`config.mk`:
```
export PLATFORM = asap7
export DESIGN_NAME = mips_key_debounce
export DESIGN_NICKNAME = d
export VERILOG_FILES = /design/src/rtl/mips_key_pkg.sv /design/src/rtl/mips_key_chan.sv /design/src/rtl/mips_key_debounce.sv
export SDC_FILE = /design/constraint.sdc
export NUM_CORES = 1
export LEC_CHECK = 0
export BUFFER_PORTS_ARGS = -buffer_cell BUFx2_ASAP7_75t_R
export CAP_MARGIN = 20
export CORE_ASPECT_RATIO = 1.4
export CORE_UTILIZATION = 50
export CORNER = TC
export DETAILED_ROUTE_END_ITERATION = 7
export PLACE_DENSITY = 0.83
export SYNTH_ARGS = -nofsm -noshare
export SYNTH_HDL_FRONTEND = slang
export SYNTH_HIERARCHICAL = 1
export SYNTH_MINIMUM_KEEP_SIZE = 0
export SYNTH_SLANG_ARGS = --single-unit
export TNS_END_PERCENT = 30
```
`constraint.sdc`:
```
# times in ps, capacitances in fF
create_clock -name clk -period 261 [get_ports clk]
set_input_delay 78.3 -clock clk [delete_from_list [all_inputs] [get_ports clk]]
set_output_delay 78.3 -clock clk [all_outputs]
set_load 2 [all_outputs]
```
`src/rtl/mips_key_pkg.sv`:
```
// rtl/mips_key_pkg.sv - shared state encoding and counter sizing for the key debouncer
package mips_key_pkg;

    typedef enum logic [1:0] {
        KS_IDLE        = 2'd0,
        KS_DEB_PRESS   = 2'd1,
        KS_HELD        = 2'd2,
        KS_DEB_RELEASE = 2'd3
    } key_state_t;

    // One spare bit so the hold counter can park at LONG_CYCLES without wrapping.
    function automatic int cnt_width(input int deb, input int lng);
        int m;
        m = (deb > lng) ? deb : lng;
        return $clog2(m) + 1;
    endfunction

endpackage

```
`src/rtl/mips_key_chan.sv`:
```
// rtl/mips_key_chan.sv - one key channel: synchroniser, debounce FSM, hold counter, event pulses
module mips_key_chan
    import mips_key_pkg::*;
#(
    parameter int DEB_CYCLES  = 16,
    parameter int LONG_CYCLES = 1024,
    parameter int ACTIVE_HIGH = 1,
    parameter int CW          = 12
) (
    input  logic clk,
    input  logic rst,
    input  logic key_in,
    output logic level,
    output logic press,
    output logic rel,
    output logic long_hit
);

    localparam logic [CW-1:0] DEB_LAST  = CW'(DEB_CYCLES - 1);
    localparam logic [CW-1:0] LONG_LAST = CW'(LONG_CYCLES - 1);
    localparam logic [CW-1:0] LONG_SAT  = CW'(LONG_CYCLES);

    logic          sync1;
    logic          sync2;
    logic          pressed_in;
    key_state_t    state;
    logic [CW-1:0] deb_cnt;
    logic [CW-1:0] hold_cnt;

    assign pressed_in = (ACTIVE_HIGH != 0) ? sync2 : ~sync2;

    always_ff @(posedge clk) begin
        if (rst) begin
            sync1    <= 1'b0;
            sync2    <= 1'b0;
            state    <= KS_IDLE;
            deb_cnt  <= '0;
            hold_cnt <= '0;
            level    <= 1'b0;
            press    <= 1'b0;
            rel      <= 1'b0;
            long_hit <= 1'b0;
        end else begin
            sync1    <= key_in;
            sync2    <= sync1;
            press    <= 1'b0;
            rel      <= 1'b0;
            long_hit <= 1'b0;
            case (state)
                KS_IDLE: begin
                    if (pressed_in) begin
                        state   <= KS_DEB_PRESS;
                        deb_cnt <= '0;
                    end
                end
                KS_DEB_PRESS: begin
                    if (!pressed_in) begin
                        state <= KS_IDLE;
                    end else if (deb_cnt == DEB_LAST) begin
                        state    <= KS_HELD;
                        level    <= 1'b1;
                        press    <= 1'b1;
                        hold_cnt <= '0;
                    end else begin
                        deb_cnt <= deb_cnt + 1'b1;
                    end
                end
                KS_HELD: begin
                    // hold_cnt is left untouched on the way out so a bounce back resumes it
                    if (!pressed_in) begin
                        state   <= KS_DEB_RELEASE;
                        deb_cnt <= '0;
                    end else if (hold_cnt == LONG_LAST) begin
                        long_hit <= 1'b1;
                        hold_cnt <= LONG_SAT;
                    end else if (hold_cnt < LONG_LAST) begin
                        hold_cnt <= hold_cnt + 1'b1;
                    end
                end
                KS_DEB_RELEASE: begin
                    if (pressed_in) begin
                        state <= KS_HELD;
                    end else if (deb_cnt == DEB_LAST) begin
                        state <= KS_IDLE;
                        level <= 1'b0;
                        rel   <= 1'b1;
                    end else begin
                        deb_cnt <= deb_cnt + 1'b1;
                    end
                end
                default: state <= KS_IDLE;
            endcase
        end
    end

endmodule

```
`src/rtl/mips_key_debounce.sv`:
```
// rtl/mips_key_debounce.sv - multi-channel key debouncer with sticky event flags and interrupt
module mips_key_debounce
    import mips_key_pkg::*;
#(
    parameter int N_KEYS      = 2,
    parameter int DEB_CYCLES  = 16,
    parameter int LONG_CYCLES = 1024,
    parameter int ACTIVE_HIGH = 1
) (
    input  logic              clk,
    input  logic              rst,
    input  logic [N_KEYS-1:0] key_in,
    input  logic [N_KEYS-1:0] ev_clr,
    output logic [N_KEYS-1:0] key_level,
    output logic [N_KEYS-1:0] key_press,
    output logic [N_KEYS-1:0] key_release,
    output logic [N_KEYS-1:0] key_long,
    output logic [N_KEYS-1:0] ev_pending,
    output logic              irq
);

    localparam int CW = cnt_width(DEB_CYCLES, LONG_CYCLES);

    generate
        if (DEB_CYCLES < 1 || LONG_CYCLES <= DEB_CYCLES) begin : g_bad_params
            $error("mips_key_debounce: need DEB_CYCLES >= 1 and LONG_CYCLES > DEB_CYCLES");
        end
    endgenerate

    genvar i;
    generate
        for (i = 0; i < N_KEYS; i++) begin : g_chan
            mips_key_chan #(
                .DEB_CYCLES (DEB_CYCLES),
                .LONG_CYCLES(LONG_CYCLES),
                .ACTIVE_HIGH(ACTIVE_HIGH),
                .CW         (CW)
            ) u_chan (
                .clk     (clk),
                .rst     (rst),
                .key_in  (key_in[i]),
                .level   (key_level[i]),
                .press   (key_press[i]),
                .rel     (key_release[i]),
                .long_hit(key_long[i])
            );
        end
    endgenerate

    // A new event outranks a simultaneous clear so no event is lost.
    always_ff @(posedge clk) begin
        if (rst) begin
            ev_pending <= '0;
            irq        <= 1'b0;
        end else begin
            ev_pending <= (ev_pending & ~ev_clr) | key_press | key_release | key_long;
            irq        <= |ev_pending;
        end
    end

endmodule

```
`asap7_excerpts/config.mk`:
```
# Some lines of asap7/config.mk
# A value set with ?= is a default, which the design's own settings replace.
export DONT_USE_CELLS          = *x1p*_ASAP7* *xp*_ASAP7*
export DONT_USE_CELLS          += SDF* ICG*
export IO_PLACER_H             ?= M4
export IO_PLACER_V             ?= M5
export PLACE_DENSITY ?= 0.60
export MIN_ROUTING_LAYER       ?= M2
export MIN_CLK_ROUTING_LAYER   ?= M4
export MAX_ROUTING_LAYER       ?= M7
```
`asap7_excerpts/tech.lef`:
```
# Some lines of asap7/lef/asap7_tech_1x_201209.lef
LAYER M1
  TYPE ROUTING ;
  DIRECTION VERTICAL ;
  PITCH 0.036 ;
  WIDTH 0.018 ;
END M1
LAYER M2
  TYPE ROUTING ;
  DIRECTION HORIZONTAL ;
  WIDTH 0.018 ;
  PITCH 0.045 0.036 ;
END M2
LAYER M3
  TYPE ROUTING ;
  DIRECTION VERTICAL ;
  PITCH 0.036 ;
  WIDTH 0.018 ;
END M3
LAYER M4
  TYPE ROUTING ;
  DIRECTION HORIZONTAL ;
  PITCH 0.048 ;
  WIDTH 0.024 ;
END M4
LAYER M5
  TYPE ROUTING ;
  DIRECTION VERTICAL ;
  PITCH 0.048 ;
  WIDTH 0.024 ;
END M5
LAYER M6
  TYPE ROUTING ;
  DIRECTION HORIZONTAL ;
  PITCH 0.064 ;
  WIDTH 0.032 ;
END M6
LAYER M7
  TYPE ROUTING ;
  DIRECTION VERTICAL ;
  PITCH 0.064 ;
  WIDTH 0.032 ;
  TYPE ROUTING ;
  DIRECTION VERTICAL ;
END M7
# Some lines of asap7/lef/asap7sc7p5t_28_R_1x_220121a.lef
SITE asap7sc7p5t
  CLASS CORE ;
  SIZE 0.054 BY 0.270 ;
END asap7sc7p5t
```
`asap7_excerpts/setRC.tcl`:
```
# Some lines of asap7/setRC.tcl
# Resistance in kohm and capacitance in fF, per um of wire. Final timing uses extracted values instead.
set_layer_rc -layer M2 -resistance 4.62311E-02 -capacitance 1.84542E-01
set_layer_rc -layer M3 -resistance 3.63251E-02 -capacitance 1.53955E-01
set_layer_rc -layer M4 -resistance 2.03083E-02 -capacitance 1.89434E-01
set_layer_rc -layer M5 -resistance 1.93005E-02 -capacitance 1.71593E-01
set_layer_rc -layer M6 -resistance 1.18619E-02 -capacitance 1.76146E-01
set_layer_rc -layer M7 -resistance 1.25311E-02 -capacitance 1.47030E-01
set_wire_rc -signal -resistance 3.23151E-02 -capacitance 1.73323E-01
set_wire_rc -clock -resistance 5.13971E-02 -capacitance 1.44549E-01
```
`asap7_excerpts/cells.lib`:
```
/* Excerpt of the cell library that the flow read, with its values unchanged. It holds, for a
   selection of cell families, the type with the most instances after synthesis (run 1). It also
   covers part of the worst setup path after layout (run 1). Delay tables are given for some arcs of
   that path, cut to the rows and columns near its slews and loads. Of an arc's conditions, only
   those that set its delay on the path are kept. Units and nominal conditions, the same in each
   file, are given once. Everything else is left out. */
/* asap7/lib/NLDM/asap7sc7p5t_AO_RVT_TT_nldm_211120.lib.gz */
library (asap7sc7p5t_AO_RVT_TT_nldm_211120) {
  delay_model : table_lookup;
  capacitive_load_unit (1,ff);
  leakage_power_unit : "1pW";
  time_unit : "1ps";
  voltage_unit : "1V";
  nom_temperature : 25;
  nom_voltage : 0.7;
  operating_conditions (PVT_0P7V_25C) {
    process : 1;
    temperature : 25;
    voltage : 0.7;
  }
  lu_table_template (delay_template_7x7_x1) {
    variable_1 : input_net_transition;
    variable_2 : total_output_net_capacitance;
  }
  cell (AO21x1_ASAP7_75t_R) {
    area : 0.08748;
    pin (Y) {
      direction : output;
      function : "(A1 * A2) + (B)";
      max_capacitance : 46.08;
      timing () {
        related_pin : "B";
        timing_sense : positive_unate;
        timing_type : combinational;
        when : "(!A1 * A2)";
        cell_fall (delay_template_7x7_x1) {
          index_1 ("20, 40, 80");
          index_2 ("0.72, 1.44");
          values ( \
            "24.6174, 27.6486", \
            "28.9417, 32.0751", \
            "35.149, 38.4277" \
          );
        }
      }
    }
    pin (A1) {
      direction : input;
      capacitance : 0.556025;
    }
    pin (A2) {
      direction : input;
      capacitance : 0.57002;
    }
    pin (B) {
      direction : input;
      capacitance : 0.570737;
    }
  }
}
/* asap7/lib/NLDM/asap7sc7p5t_INVBUF_RVT_TT_nldm_220122.lib.gz */
library (asap7sc7p5t_INVBUF_RVT_TT_nldm_211120) {
  cell (INVx1_ASAP7_75t_R) {
    area : 0.04374;
    leakage_power () {
      value : 51.1588;
    }
    pin (Y) {
      direction : output;
      function : "!A";
      max_capacitance : 46.08;
    }
    pin (A) {
      direction : input;
      capacitance : 0.619928;
    }
  }
}
/* asap7/lib/NLDM/asap7sc7p5t_OA_RVT_TT_nldm_211120.lib.gz */
library (asap7sc7p5t_OA_RVT_TT_nldm_211120) {
  lu_table_template (delay_template_7x7_x1) {
    variable_1 : input_net_transition;
    variable_2 : total_output_net_capacitance;
  }
  cell (OA21x2_ASAP7_75t_R) {
    area : 0.10206;
    leakage_power () {
      value : 177.822;
    }
    pin (Y) {
      direction : output;
      function : "(A1 * B) + (A2 * B)";
      max_capacitance : 92.16;
      timing () {
        related_pin : "A2";
        timing_sense : positive_unate;
        timing_type : combinational;
        cell_fall (delay_template_7x7_x1) {
          index_1 ("10, 20");
          index_2 ("1.44, 2.88");
          values ( \
            "25.1128, 28.5773", \
            "28.2634, 31.7266" \
          );
        }
      }
    }
    pin (A1) {
      direction : input;
      capacitance : 0.554684;
    }
    pin (A2) {
      direction : input;
      capacitance : 0.584891;
    }
    pin (B) {
      direction : input;
      capacitance : 0.572654;
    }
  }
}
/* asap7/lib/NLDM/asap7sc7p5t_SEQ_RVT_TT_nldm_220123.lib */
library (asap7sc7p5t_SEQ_RVT_TT_nldm_220123) {
  lu_table_template (delay_template_7x7) {
    variable_1 : input_net_transition;
    variable_2 : total_output_net_capacitance;
  }
  cell (DFFHQNx1_ASAP7_75t_R) {
    area : 0.2916;
    leakage_power () {
      value : 229.737;
    }
    pin (QN) {
      direction : output;
      function : "IQN";
      max_capacitance : 46.08;
      timing () {
        related_pin : "CLK";
        timing_sense : non_unate;
        timing_type : rising_edge;
        cell_fall (delay_template_7x7) {
          index_1 ("5, 10, 20, 40");
          index_2 ("0.72, 1.44, 2.88");
          values ( \
            "45.3965, 50.6291, 58.9449", \
            "47.1353, 52.3665, 60.6831", \
            "50.4067, 55.6394, 63.9543", \
            "56.0443, 61.2689, 69.5821" \
          );
        }
      }
    }
    pin (CLK) {
      direction : input;
      capacitance : 0.474736;
    }
    pin (D) {
      direction : input;
      capacitance : 0.558822;
    }
    ff (IQN,IQNN) {
      clocked_on : "CLK";
      next_state : "!D";
    }
  }
}
/* asap7/lib/NLDM/asap7sc7p5t_SIMPLE_RVT_TT_nldm_211120.lib.gz */
library (asap7sc7p5t_SIMPLE_RVT_TT_nldm_211120) {
  lu_table_template (delay_template_7x7_x1) {
    variable_1 : input_net_transition;
    variable_2 : total_output_net_capacitance;
  }
  cell (AND3x1_ASAP7_75t_R) {
    area : 0.08748;
    leakage_power () {
      value : 100.76;
    }
    pin (Y) {
      direction : output;
      function : "(A * B * C)";
      max_capacitance : 46.08;
    }
    pin (A) {
      direction : input;
      capacitance : 0.589755;
    }
    pin (B) {
      direction : input;
      capacitance : 0.553015;
    }
    pin (C) {
      direction : input;
      capacitance : 0.55229;
    }
  }
  cell (OR3x1_ASAP7_75t_R) {
    area : 0.08748;
    leakage_power () {
      value : 98.7865;
    }
    pin (Y) {
      direction : output;
      function : "(A) + (B) + (C)";
      max_capacitance : 46.08;
    }
    pin (A) {
      direction : input;
      capacitance : 0.591509;
    }
    pin (B) {
      direction : input;
      capacitance : 0.553062;
    }
    pin (C) {
      direction : input;
      capacitance : 0.553348;
    }
  }
  cell (OR4x1_ASAP7_75t_R) {
    area : 0.10206;
    pin (Y) {
      direction : output;
      function : "(A) + (B) + (C) + (D)";
      max_capacitance : 46.08;
      timing () {
        related_pin : "D";
        timing_sense : positive_unate;
        timing_type : combinational;
        cell_fall (delay_template_7x7_x1) {
          index_1 ("20, 40");
          index_2 ("1.44, 2.88, 5.76");
          values ( \
            "43.6281, 50.2253, 61.2706", \
            "47.0284, 53.5922, 64.6341" \
          );
        }
      }
    }
    pin (A) {
      direction : input;
      capacitance : 0.596175;
    }
    pin (B) {
      direction : input;
      capacitance : 0.551855;
    }
    pin (C) {
      direction : input;
      capacitance : 0.547777;
    }
    pin (D) {
      direction : input;
      capacitance : 0.567232;
    }
  }
}
```
## Word-level counts from Yosys, hierarchy flattened

Index checks and enable logic that the tools add are counted.

- Register bits after elaboration: 63
- Latch bits: 0
- Bits in writable memories: 0
- Bits in read-only memories: 0
- Output and inout port bits: 11
- Logic and storage cells: 142
- Memories: 0

- Add/sub/neg operators: 4
- $mul: 0
- Divide/modulo/power cells: 0
- $lt $le $gt $ge: 2
- Eq/ne operators: 30
- Shifts and indexed selects: 0
- Multiplexer cells: 52
- Bitwise operators: 13
- Reduce and logical (&&, ||, !) cells: 21

Operator list:

| kind | count |
|---|---|
| $mux 11 | 20 |
| $pmux 11 s4 | 2 |
| $add 11x1->11 const B | 4 |
| $pmux 11 s2 | 2 |
| $mux 2 | 12 |
| $eq 11x10->1 const B | 2 |
| $eq 11x4->1 const B | 2 |
| $lt 11x10->1 const B | 2 |
| $ne 2x1->1 const B | 10 |
| $reduce_and 5->1 | 4 |
| $reduce_or 3->1 | 6 |
| $pmux 2 s4 | 2 |
| $reduce_and 4->1 | 4 |
| $mux 1 | 12 |
| $ne 3x1->1 const B | 4 |
| $eq 2x2->1 const B | 4 |
| $ne 2x2->1 const B | 4 |
| $not 1->1 | 8 |
| $reduce_bool 2->1 | 4 |
| $ne 3x3->1 const B | 2 |
| $or 2x2->2 | 3 |
| $eq 2x1->1 const B | 2 |
| $logic_not 2->1 | 2 |
| $pmux 1 s2 | 2 |
| 3 further kinds | 3 |

## Longest topological paths before layout

Gate-level depths: netlist (run 1).

- Depth in word-level cells: 5
- Gate-level depth with buffers: 7

## Modules after synthesis

The synthesis (run 1) kept the hierarchy.

By module, submodules not included:

| module | instances | cells each | area each (um2) |
|---|---|---|---|
| mips_key_chan at g_chan[1].u_chan | 1 | 169 | 21.943 |
| mips_key_chan at g_chan[0].u_chan | 1 | 166 | 21.593 |
| mips_key_debounce | 1 | 14 | 1.735 |

## Worst setup path before layout (run 1)

No wires, ideal clock.

- Path type: reg2reg
- Start: register g_chan[0].u_chan.deb_cnt[0]
- End: register g_chan[0].u_chan.hold_cnt[5]
- Setup time: 5.9 ps
- Arrival: 271.2 ps
- Slack: -16.0 ps
- Cell stages (with the launch flop): 8
- Buffers on the path: 2
- Path through: DFFHQNx1 -> OR4x1 -> BUFx6f -> OR4x1 -> OA211x2 -> BUFx6f -> AO21x1 -> OA21x2

- Longest elaborated chain between the ends: 3

Ends and longest elaborated chain:

| item | RTL line | text |
|---|---|---|
| from (decl) | mips_key_chan.sv:27 | `logic [CW-1:0] deb_cnt;` |
| from (signal assigned) | mips_key_chan.sv:65 | `deb_cnt <= deb_cnt + 1'b1;` |
| from (signal assigned) | mips_key_chan.sv:88 | `deb_cnt <= deb_cnt + 1'b1;` |
| $eq 11x4->1 | mips_key_chan.sv:59 | `end else if (deb_cnt == DEB_LAST) begin` |
| $ne 2x1->1 (no line) | - |  |
| $reduce_and 5->1 (no line) | - |  |
| to (signal assigned) | mips_key_chan.sv:77 | `hold_cnt <= hold_cnt + 1'b1;` |
| to (decl) | mips_key_chan.sv:28 | `logic [CW-1:0] hold_cnt;` |

No other way between the ends.
A chain may end at the register's enable or synchronous reset.

## Worst setup path in the final report (run 1)

Ends and elaborated chain as after synthesis.

## Use of the excerpt's cells after synthesis (run 1)

Cells by type:

| library cell | count | total area (um2) |
|---|---|---|
| DFFHQNx1 | 63 | 18.371 |
| INVx1 | 39 | 1.706 |
| OR3x1 | 25 | 2.187 |
| OA21x2 | 23 | 2.347 |
| AND3x1 | 21 | 1.837 |
| AO21x1 | 19 | 1.662 |
| OR4x1 | 15 | 1.531 |
| types not in the excerpt (25) | 144 | 15.630 |
| all cells | 349 | 45.271 |

## Cell delays on the worst setup path of the routed design (run 1)

Extracted parasitics: loads include the wires, and delays are computed at the effective capacitance, not at the whole load.

- Path type: reg2reg
- Clock arrival at the launching flip-flop: 60.9 ps

Arc by arc:

| library cell | timing arc | edges | wire delay to the input (ps) | input transition (ps) | load capacitance (fF) | arc delay (ps) | arrival at the output (ps) |
|---|---|---|---|---|---|---|---|
| DFFHQNx1 | CLK -> QN | rise -> fall | 0.0 | 19.2 | 1.49 | 55.6 | 116.5 |
| OR4x1 | D -> Y | fall -> fall | 0.1 | 25.3 | 4.00 | 55.1 | 171.7 |
| OR4x1 | A -> Y | fall -> fall | 0.3 | 38.0 | 1.52 | 44.3 | 216.4 |
| OA211x2 | A1 -> Y | fall -> fall | 0.2 | 20.1 | 6.36 | 46.3 | 262.9 |
| AO21x1 | B -> Y | fall -> fall | 0.8 | 33.1 | 1.20 | 29.5 | 293.2 |
| OA21x2 | A2 -> Y | fall -> fall | 0.1 | 13.4 | 0.61 | 24.2 | 317.5 |

- Arrival: 317.5 ps
- Data required time: 317.6 ps
- Slack: 0.1 ps

==> run metrics, run 1 <==
status=complete, no violations; die width=10.0 um; I/O pins=17; Static Leakage=53.8 nW; worst skew pair latency=62 ps; Worst Hold Class=primary input to flip-flop; syn_nets=355; most frequent cell after synthesis=DFFHQNx1; Yosys top cell by area=DFFHQNx1; Min Clock Period, post-route=261 ps; DR iter-0 viols=66; Period Utilization, post-route=1.00; CTS Sinks=63; Yosys top cell area share=0.406; root buffer cell=BUFx4; CTS tree=built; Worst-path clk slew=19 ps; crit path kind=flip-flop to flip-flop; RSZ-0062 raised after global routing=yes; Max-cap violations=0; die area=133 um^2; Yosys reg bits=63; Remaining DRCs=0; Final ANT Viol Nets=0; std cell rows=41; Total Wirelength=746 um; hold bufs inserted after CTS=0; Setup violations, final=0; Antenna Cells=0; PD cells=9460 nW/um^2; clock skew=3.58 ps; share of cells above drive strength 1=0.364; # port buffers=16; vias in the first global route=3,062; relative slew slack=0.821; M2 WL=269 um; yosys warns=34; H-Tree Depth=3; Finished Core Util=0.602; crit path max fanout=8; dpl hpwl=562 um; via count=3,152; arrival time worst endpoint=318 ps; CP endpoint kind=flip-flop; Avg Cell Area, Syn=0.130 um^2; Worst Path Required=318 ps; kind of start point of the critical path=flip-flop; fillers=431; M4 WL=50 um; Register Area=18.4 um^2; Synth cell types=32; Worst-Margin Slew=57.2 ps; first-pass GRT wire length=1270 um; Pre-antenna DRT Iters=3; WL M3=407 um; Synth area leaders=DFFHQNx1 (41%), OA21x2 (5.2%), OR3x1 (4.8%); nets=412; Core ar.=88.5 um^2; worst vdd ir=3.18 mV; routability cong.=0.572; fmax=3.83 GHz; multi-input logic area=23.9 um^2; Area Overhead vs Synth=17.7%; DR vias/cell=6.42; GRT overflow=0; synthesized cell area=45.3 um^2; top post-synthesis cells by count=DFFHQNx1 (63), INVx1 (39), OR3x1 (25); largest buffer count on any clock path=2; Synth async-reset ratio=0; cts bufs inserted=9; final number of max-transition violations=0; overall power=0.504 mW; Starting Density=0.512; GRT Total Usage=0.0731; height of the die=13.3 um; register area share after synthesis=0.406; routed length per instance=1.52 um; Main synth FF type=DFFHQNx1; Syn Inst Count=349; largest net degree at the start of global routing=15; Final Hold Violating Endpoints=0
power by group:
part	total, mW	internal [mW]	switching (mW)
Combinational	0.0236	0.0108	0.0128
Sequential	0.288	0.286	0.00141
Clock	0.193	0.0991	0.0937
worst paths after layout:
check | from | end | slack [ps] | cells past startpoint
hold / removal | key_in[1] | g_chan[1].u_chan/sync1 | 35 | 2
setup reg to reg | g_chan[0].u_chan/deb_cnt[0] | g_chan[0].u_chan/hold_cnt[5] | 0.07 | 5
setup / recovery | g_chan[0].u_chan/deb_cnt[0] | g_chan[0].u_chan/hold_cnt[5] | 0.07 | 5
hold reg to reg | g_chan[1].u_chan/sync1 | g_chan[1].u_chan/pressed_in | 48 | 1
through the flow:
step | TNS, ps | instance area, um^2 | hold WS (ps) | std cells | setup WS, ps
final | 0 | 53.3 | 35.0 | 491 | 0.0750
after global placement | -1.70 | 51.5 | 48.5 | 476 | -1.70
after floorplan | -116 | 45.3 | 48.6 | 349 | -12.6
after global routing | -18.3 | 53.3 | 31.6 | 491 | -6.25
after CTS | 0 | 53.3 | 33.9 | 491 | 0.473
after detailed placement | -10.9 | 51.5 | 48.5 | 476 | -6.41
placed cells by master, fill, tap and decap left out, drive strengths merged:
master	Yosys	layout
OA211	7	7
AO22	1	1
DFFHQN	63	63
NOR3	4	4
XNOR2	2	2
AND4	8	8
AND3	21	21
AO221	1	1
OR5	7	7
AO32	2	2
OR3	25	25
AOI21	9	9
AND2	21	21
OAI21	13	13
AO21	19	19
NOR2	17	17
BUF	15	75
NAND2	15	15
OR4	16	16
AND5	3	3
OA21	23	23
INV	41	41
OR2	5	5
XOR2	10	10
AOI211	1	1
flip-flops by register name (all words and copies together), names as in the netlist:
register and cells:
g_chan.u_chan/deb_cnt 22, g_chan.u_chan/hold_cnt 22, g_chan.u_chan/state 4, ev_pending 2, g_chan.u_chan/level 2, g_chan.u_chan/long_hit 2, g_chan.u_chan/press 2, g_chan.u_chan/pressed_in 2
g_chan.u_chan/rel 2, g_chan.u_chan/sync1 2, irq 1
area by class of cell:
class	count	area share
flip-flops and latches	63	0.345
inverters	41	0.0342
repair buffers	61	0.100
multi-input cells	230	0.448
well taps	82	0.0449
clock buffers	14	0.0282
cell families after synthesis:
| family | count (synthesis) | synth area share |
|---|---|---|
| flip-flops | 63 | 0.406 |
| buffers and inverters | 56 | 0.0712 |
| AO/OA/AOI/OAI | 76 | 0.178 |
| XOR/XNOR | 12 | 0.0425 |
| AND/OR/NAND/NOR | 142 | 0.302 |
routing by layer:
| layer | GRT usage | vias up | part of all wire |
|---|---|---|---|
| M1 | - | 1325 | - |
| M4 | 0.0204 | 19 | 0.067 |
| M7 | 0 | - | 0 |
| M5 | 0.0285 | 0 | 0.024 |
| M6 | 0 | 0 | 0 |
| M3 | 0.161 | 128 | 0.55 |
| M2 | 0.144 | 1680 | 0.36 |
what timing repair did:
| item | 4_1_cts | 5_1_grt |
|---|---|---|
| pin swaps | 1 | 2 |
| resized for setup | 1 | 0 |
| setup buffers | 1 | 0 |
| endpoints found under the setup margin | 3 | 6 |
worst max-delay path: stages (launching register included):
cell and delay (ps):
DFFHQNx1 56, OR4x1 55, OR4x1 44, OA211x2 46
AO21x1 29, OA21x2 24
Note: power is estimated with default switching activity, not from simulation.
==> run 2, diff against run 1 <==
--- a/config.mk
+++ b/config.mk
@@ -5,13 +5,14 @@
 export SDC_FILE = /design/constraint.sdc
 export NUM_CORES = 1
 export LEC_CHECK = 0
+export ABC_AREA = 1
 export BUFFER_PORTS_ARGS = -buffer_cell BUFx2_ASAP7_75t_R
 export CAP_MARGIN = 20
 export CORE_ASPECT_RATIO = 1.4
 export CORE_UTILIZATION = 50
 export CORNER = TC
 export DETAILED_ROUTE_END_ITERATION = 7
-export PLACE_DENSITY = 0.83
+export PLACE_DENSITY = 0.82
 export SYNTH_ARGS = -nofsm -noshare
 export SYNTH_HDL_FRONTEND = slang
 export SYNTH_HIERARCHICAL = 1
==> run 2 against run 1 <==
  * Sequential power barely moved
  * Critical path depth grew 3
  * Synthesized area up 23%
  * Power up 20%
  * Via count rose by 20%
  * Non-clock buffer count shrank 5
  * Clock-buffer cell count stayed put
  * Register-to-register slack better by 11 ps
  * Clock skew up 0.86 ps
  * Core utilization shrank 0.53 points
  * Critical path type unchanged
==> run metrics, run 2 <==
Starting Density=0.515; worst path cell trace=INVx6 > AOI21x1 > AOI21x1 > OAI21x1 > NAND2x2 > INVx5 > OAI21x1 > NOR2x1; yosys warns=34; hold path cells=2; Max-cap violations=0; crit path kind=flip-flop to flip-flop; Min Clock Period, post-route=250 ps; relative slew slack=0.748; Worst R2R End=g_chan[0].u_chan/deb_cnt[2]; Worst Hold Class=primary input to flip-flop; dpl hpwl=713 um; synthesized cell area=55.5 um^2; most frequent cells in the layout=NAND2x1 (71), DFFHQNx1 (63), INVx1 (60); Crit path depth=8; Antenna Cells=0; root buffer cell=BUFx4; Top Registers=g_chan.u_chan/deb_cnt: 22 flops, g_chan.u_chan/hold_cnt: 22 flops, g_chan.u_chan/state: 4 flops; Final Hold Violating Endpoints=0; GRT Total Usage=0.0749; Core ar.=108 um^2; Register Area=18.4 um^2; routability cong.=0.569; WL M3=504 um; arrival time worst endpoint=306 ps; most frequent cell after synthesis=NAND2x1; postcts setup bufs=0; die width=10.9 um; fmax=4.01 GHz; first-pass GRT wire length=1570 um; GRT overflow=0; kind of start point of the critical path=flip-flop; cell family with the largest share of critical-path delay=flip-flops; crit path max fanout=10; status=complete, no violations; Synth async-reset ratio=0; Avg Cell Area, Syn=0.121 um^2; height of the die=14.5 um; post-CTS resize count=0; top post-synthesis cells by count=NAND2x1 (71), DFFHQNx1 (63), INVx1 (61); RSZ-0062 raised after global routing=no; Setup violations, final=0; Period Utilization, post-route=0.956; hold bufs inserted after CTS=0; DR vias/cell=6.17; via count=3,767; share of cells above drive strength 1=0.242; Synth area leaders=DFFHQNx1 (33%), AOI21x1 (12%), NAND2x1 (11%); Final ANT Viol Nets=0; Worst Path Required=318 ps; Static Leakage=60.9 nW; CTS tree=built; worst vdd ir=4.23 mV; Synth cell types=33; largest buffer count on any clock path=2; number of cells after detailed placement=595; register area share after synthesis=0.331; clock skew=4.44 ps; H-Tree Depth=3; Placed Area=61.8 um^2; Syn Inst Count=459; Worst-path clk slew=23 ps; Yosys top cell by area=DFFHQNx1; M2 WL=329 um; cts bufs inserted=9; CP endpoint kind=flip-flop; Main synth FF type=DFFHQNx1; overall power=0.607 mW; largest net degree at the start of global routing=15; Worst-Margin Slew=80.6 ps; fin cells=611; RR Startpoint=g_chan[0].u_chan/state[0]; std cell rows=45; slowest stage delay, CP=82 ps; r2r setup slk=11 ps; Remaining DRCs=0; M4 WL=49 um; fillers=524; slowest CP cell=DFFHQNx1; Pre-antenna DRT Iters=2; CP Buf/Inv Count=2; nets=522; Final TNS setup=0 ps; routed length per instance=1.48 um; Yosys reg bits=63; Total Wirelength=904 um; die area=158 um^2; Area Overhead vs Synth=15.8%; PD cells=9450 nW/um^2; CTS Sinks=63; # port buffers=16; multi-input logic area=33.0 um^2; reg2reg path depth=8; most common cell after layout, fill and taps aside=NAND2x1; final instance area=64.2 um^2; final number of max-transition violations=0; DR iter-0 viols=83; Yosys top cell area share=0.331; Hold Path End=g_chan[1].u_chan/sync1; vias in the first global route=3,723; I/O pins=17; syn_nets=465; worst skew pair latency=63 ps; hold wc startpoint=key_in[1]
run 2: final cells by class:
type | instances | share of cell area
multi-input cells | 320 | 0.514
flip-flops and latches | 63 | 0.286
repair buffers | 56 | 0.0745
inverters | 66 | 0.0481
well taps | 90 | 0.0409
clock buffers | 14 | 0.0347
clock inverters | 2 | 0.00227
run 2: worst max path at each step:
stage | from | to
final | g_chan[0].u_chan/state[0] | g_chan[0].u_chan/deb_cnt[2]
after global placement | g_chan[0].u_chan/state[0] | g_chan[0].u_chan/deb_cnt[9]
after detailed placement | g_chan[1].u_chan/deb_cnt[5] | g_chan[1].u_chan/deb_cnt[4]
after floorplan | g_chan[1].u_chan/deb_cnt[1] | g_chan[1].u_chan/deb_cnt[6]
after CTS | g_chan[0].u_chan/state[0] | g_chan[0].u_chan/deb_cnt[3]
after global routing | g_chan[0].u_chan/state[0] | g_chan[0].u_chan/deb_cnt[2]
run 2: stage by stage:
| step | setup WS [ps] | util | hold slack [ps] |
|---|---|---|---|
| after floorplan | 1.27 | - | 48.8 |
| after global placement | 16.4 | 0.575 | 49.1 |
| after detailed placement | 14.3 | 0.575 | 49.1 |
| after CTS | 14.2 | 0.597 | 33.9 |
| after global routing | 2.44 | 0.597 | 30.2 |
| final | 11.4 | 0.597 | 34.7 |
run 2: cells by family after synthesis:
group	synth area share
XOR/XNOR	0.0145
AO/OA/AOI/OAI	0.258
flip-flops	0.331
AND/OR/NAND/NOR	0.322
buffers and inverters	0.0741
run 2: worst register-to-register path, stage by stage (launching register included):
cell	delay (ps)
DFFHQNx1	82
INVx6	22
AOI21x1	14
AOI21x1	17
OAI21x1	19
NAND2x2	38
INVx5	23
OAI21x1	18
NOR2x1	11
run 2: per-layer routing:
layer  vias to the layer above  share of wire  GRT usage
M3                         131           0.56      0.168
M5                           0          0.023     0.0261
M2                        2027           0.36      0.148
M1                        1596              -          -
M7                           -              0          0
M4                          13          0.054     0.0178
M6                           0              0          0
run 2: power breakdown:
part	switching (mW)	total [mW]	leakage (nW)	internal, mW
clock	0.111	0.282	3.24	0.171
sequential	0.00231	0.288	13.8	0.286
combinational	0.0248	0.0373	43.9	0.0125
total	0.138	0.607	60.9	0.469
==> run 3, diff against run 2 <==
--- a/config.mk
+++ b/config.mk
@@ -12,7 +12,7 @@
 export CORE_UTILIZATION = 50
 export CORNER = TC
 export DETAILED_ROUTE_END_ITERATION = 7
-export PLACE_DENSITY = 0.82
+export PLACE_DENSITY = 0.71
 export SYNTH_ARGS = -nofsm -noshare
 export SYNTH_HDL_FRONTEND = slang
 export SYNTH_HIERARCHICAL = 1
==> run 3 against run 2 <==
  * Wire length rose by 0.33%
  * Worst setup slack gained 1.6 ps
  * Non-clock buffer count unchanged
  * Clock skew decreased by 0.36 ps
  * Clock-buffer cell count fell by 1
  * Critical path type unchanged
==> run metrics, run 3 (same netlist as run 2, synthesis figures left out) <==
Critical path origin=g_chan[0].u_chan/state[0]; Setup WS post-layout=13.0 ps; GRT Total Usage=0.0753; Static Leakage=61.5 nW; GRT overflow=0; Max-cap violations=0; DR vias/cell=6.03; final number of max-transition violations=0; cts bufs inserted=9; routed length per instance=1.48 um; crit path kind=flip-flop to flip-flop; Antenna Cells=0; Worst Path Required=321 ps; RSZ-0062 raised after global routing=no; fmax=4.03 GHz; reg2reg path depth=8; Pre-antenna DRT Iters=3; routability cong.=0.548; Final Hold Violating Endpoints=0; root buffer cell=BUFx4; Worst R2R End=g_chan[0].u_chan/deb_cnt[5]; Remaining DRCs=0; most frequent cells in the layout=NAND2x1 (71), DFFHQNx1 (63), INVx1 (60); Area Overhead vs Synth=16.4%; relative slew slack=0.763; height of the die=14.5 um; status=complete, no violations; share of cells above drive strength 1=0.242; fillers=600; Worst Hold Class=primary input to flip-flop; worst setup path end=g_chan[0].u_chan/deb_cnt[5]; std cell rows=45; crit path max fanout=10; most common cell after layout, fill and taps aside=NAND2x1; first-pass GRT wire length=1580 um; RR Startpoint=g_chan[0].u_chan/state[0]; largest buffer count on any clock path=2; # port buffers=16; Period Utilization, post-route=0.950; Worst-Margin Slew=75.9 ps; die area=158 um^2; Final TNS setup=0 ps; hold bufs inserted after CTS=0; Final ANT Viol Nets=0; via count=3,683; PD cells=9950 nW/um^2; H-Tree Depth=3; Total Wirelength=907 um; nets=522; Min Clock Period, post-route=248 ps; arrival time worst endpoint=308 ps; I/O pins=17; Starting Density=0.515; CTS Sinks=63; CTS tree=built; dpl hpwl=714 um; vias in the first global route=3,748; largest net degree at the start of global routing=16; DR iter-0 viols=28; post-CTS resize count=0; die width=10.9 um; Setup violations, final=0; CP endpoint kind=flip-flop; clock skew=4.08 ps; Core ar.=108 um^2; Top Registers=g_chan.u_chan/deb_cnt: 22 flops, g_chan.u_chan/hold_cnt: 22 flops, g_chan.u_chan/state: 4 flops; hold_ws=32.3 ps; Setup WS pre-CTS=14.2 ps; kind of start point of the critical path=flip-flop; worst skew pair latency=63 ps; worst vdd ir=4.50 mV; Worst-path clk slew=24 ps; postcts setup bufs=0; r2r setup slk=13 ps
[run 3: stage by stage]
step	area, um^2	util	cells	power, mW
5_1_grt	64.5	0.600	611	0.656
4_1_cts	64.5	0.600	611	0.645
2_1_floorplan	55.5	-	459	0.329
6_report	64.5	0.600	611	0.642
3_5_place_dp	61.8	0.575	595	0.337
3_3_place_gp	61.8	0.575	595	0.337
[run 3: worst min-delay path by stage]
stage	start	end	depth (start not counted)
6_report	key_in[1]	g_chan[1].u_chan/sync1	2
5_1_grt	key_in[1]	g_chan[1].u_chan/sync1	2
4_1_cts	key_in[1]	g_chan[1].u_chan/sync1	2
3_5_place_dp	g_chan[0].u_chan/sync1	g_chan[0].u_chan/pressed_in	1
3_3_place_gp	g_chan[0].u_chan/sync1	g_chan[0].u_chan/pressed_in	1
2_1_floorplan	g_chan[1].u_chan/sync1	g_chan[1].u_chan/pressed_in	1
[run 3: critical path: stages (launching register included)]
cell	delay (ps)
DFFHQNx1	80
INVx6	22
AOI21x1	14
AOI21x1	17
OAI21x1	20
NAND2x2	36
INVx5	22
NAND2x1	18
AOI21x1	11
[run 3: final cells by class]
type / instances / area (um^2) / area share
Clock buffer: 13 / 2.43 / 0.0377
Tap cell: 90 / 2.62 / 0.0407
Timing Repair Buffer: 56 / 4.78 / 0.0741
Inverter: 66 / 3.09 / 0.0479
Clock inverter: 3 / 0.262 / 0.00407
Multi-Input combinational cell: 320 / 33.0 / 0.511
Sequential cell: 63 / 18.4 / 0.285
[run 3: report_power, final]
| part | leakage (nW) | switching [mW] | internal [mW] |
|---|---|---|---|
| clock network | 3.84 | 0.120 | 0.197 |
| logic | 43.9 | 0.0247 | 0.0123 |
| registers | 13.8 | 0.00235 | 0.286 |
| total | 61.5 | 0.147 | 0.495 |
[run 3: layer usage]
| metal | global-route usage | wire, um | part of all wire |
|---|---|---|---|
| M7 | 0 | 0 | 0 |
| M2 | 0.145 | 343 | 0.38 |
| M6 | 0 | 0 | 0 |
| M3 | 0.173 | 509 | 0.56 |
| M4 | 0.0219 | 40 | 0.044 |
| M5 | 0.0209 | 15 | 0.017 |
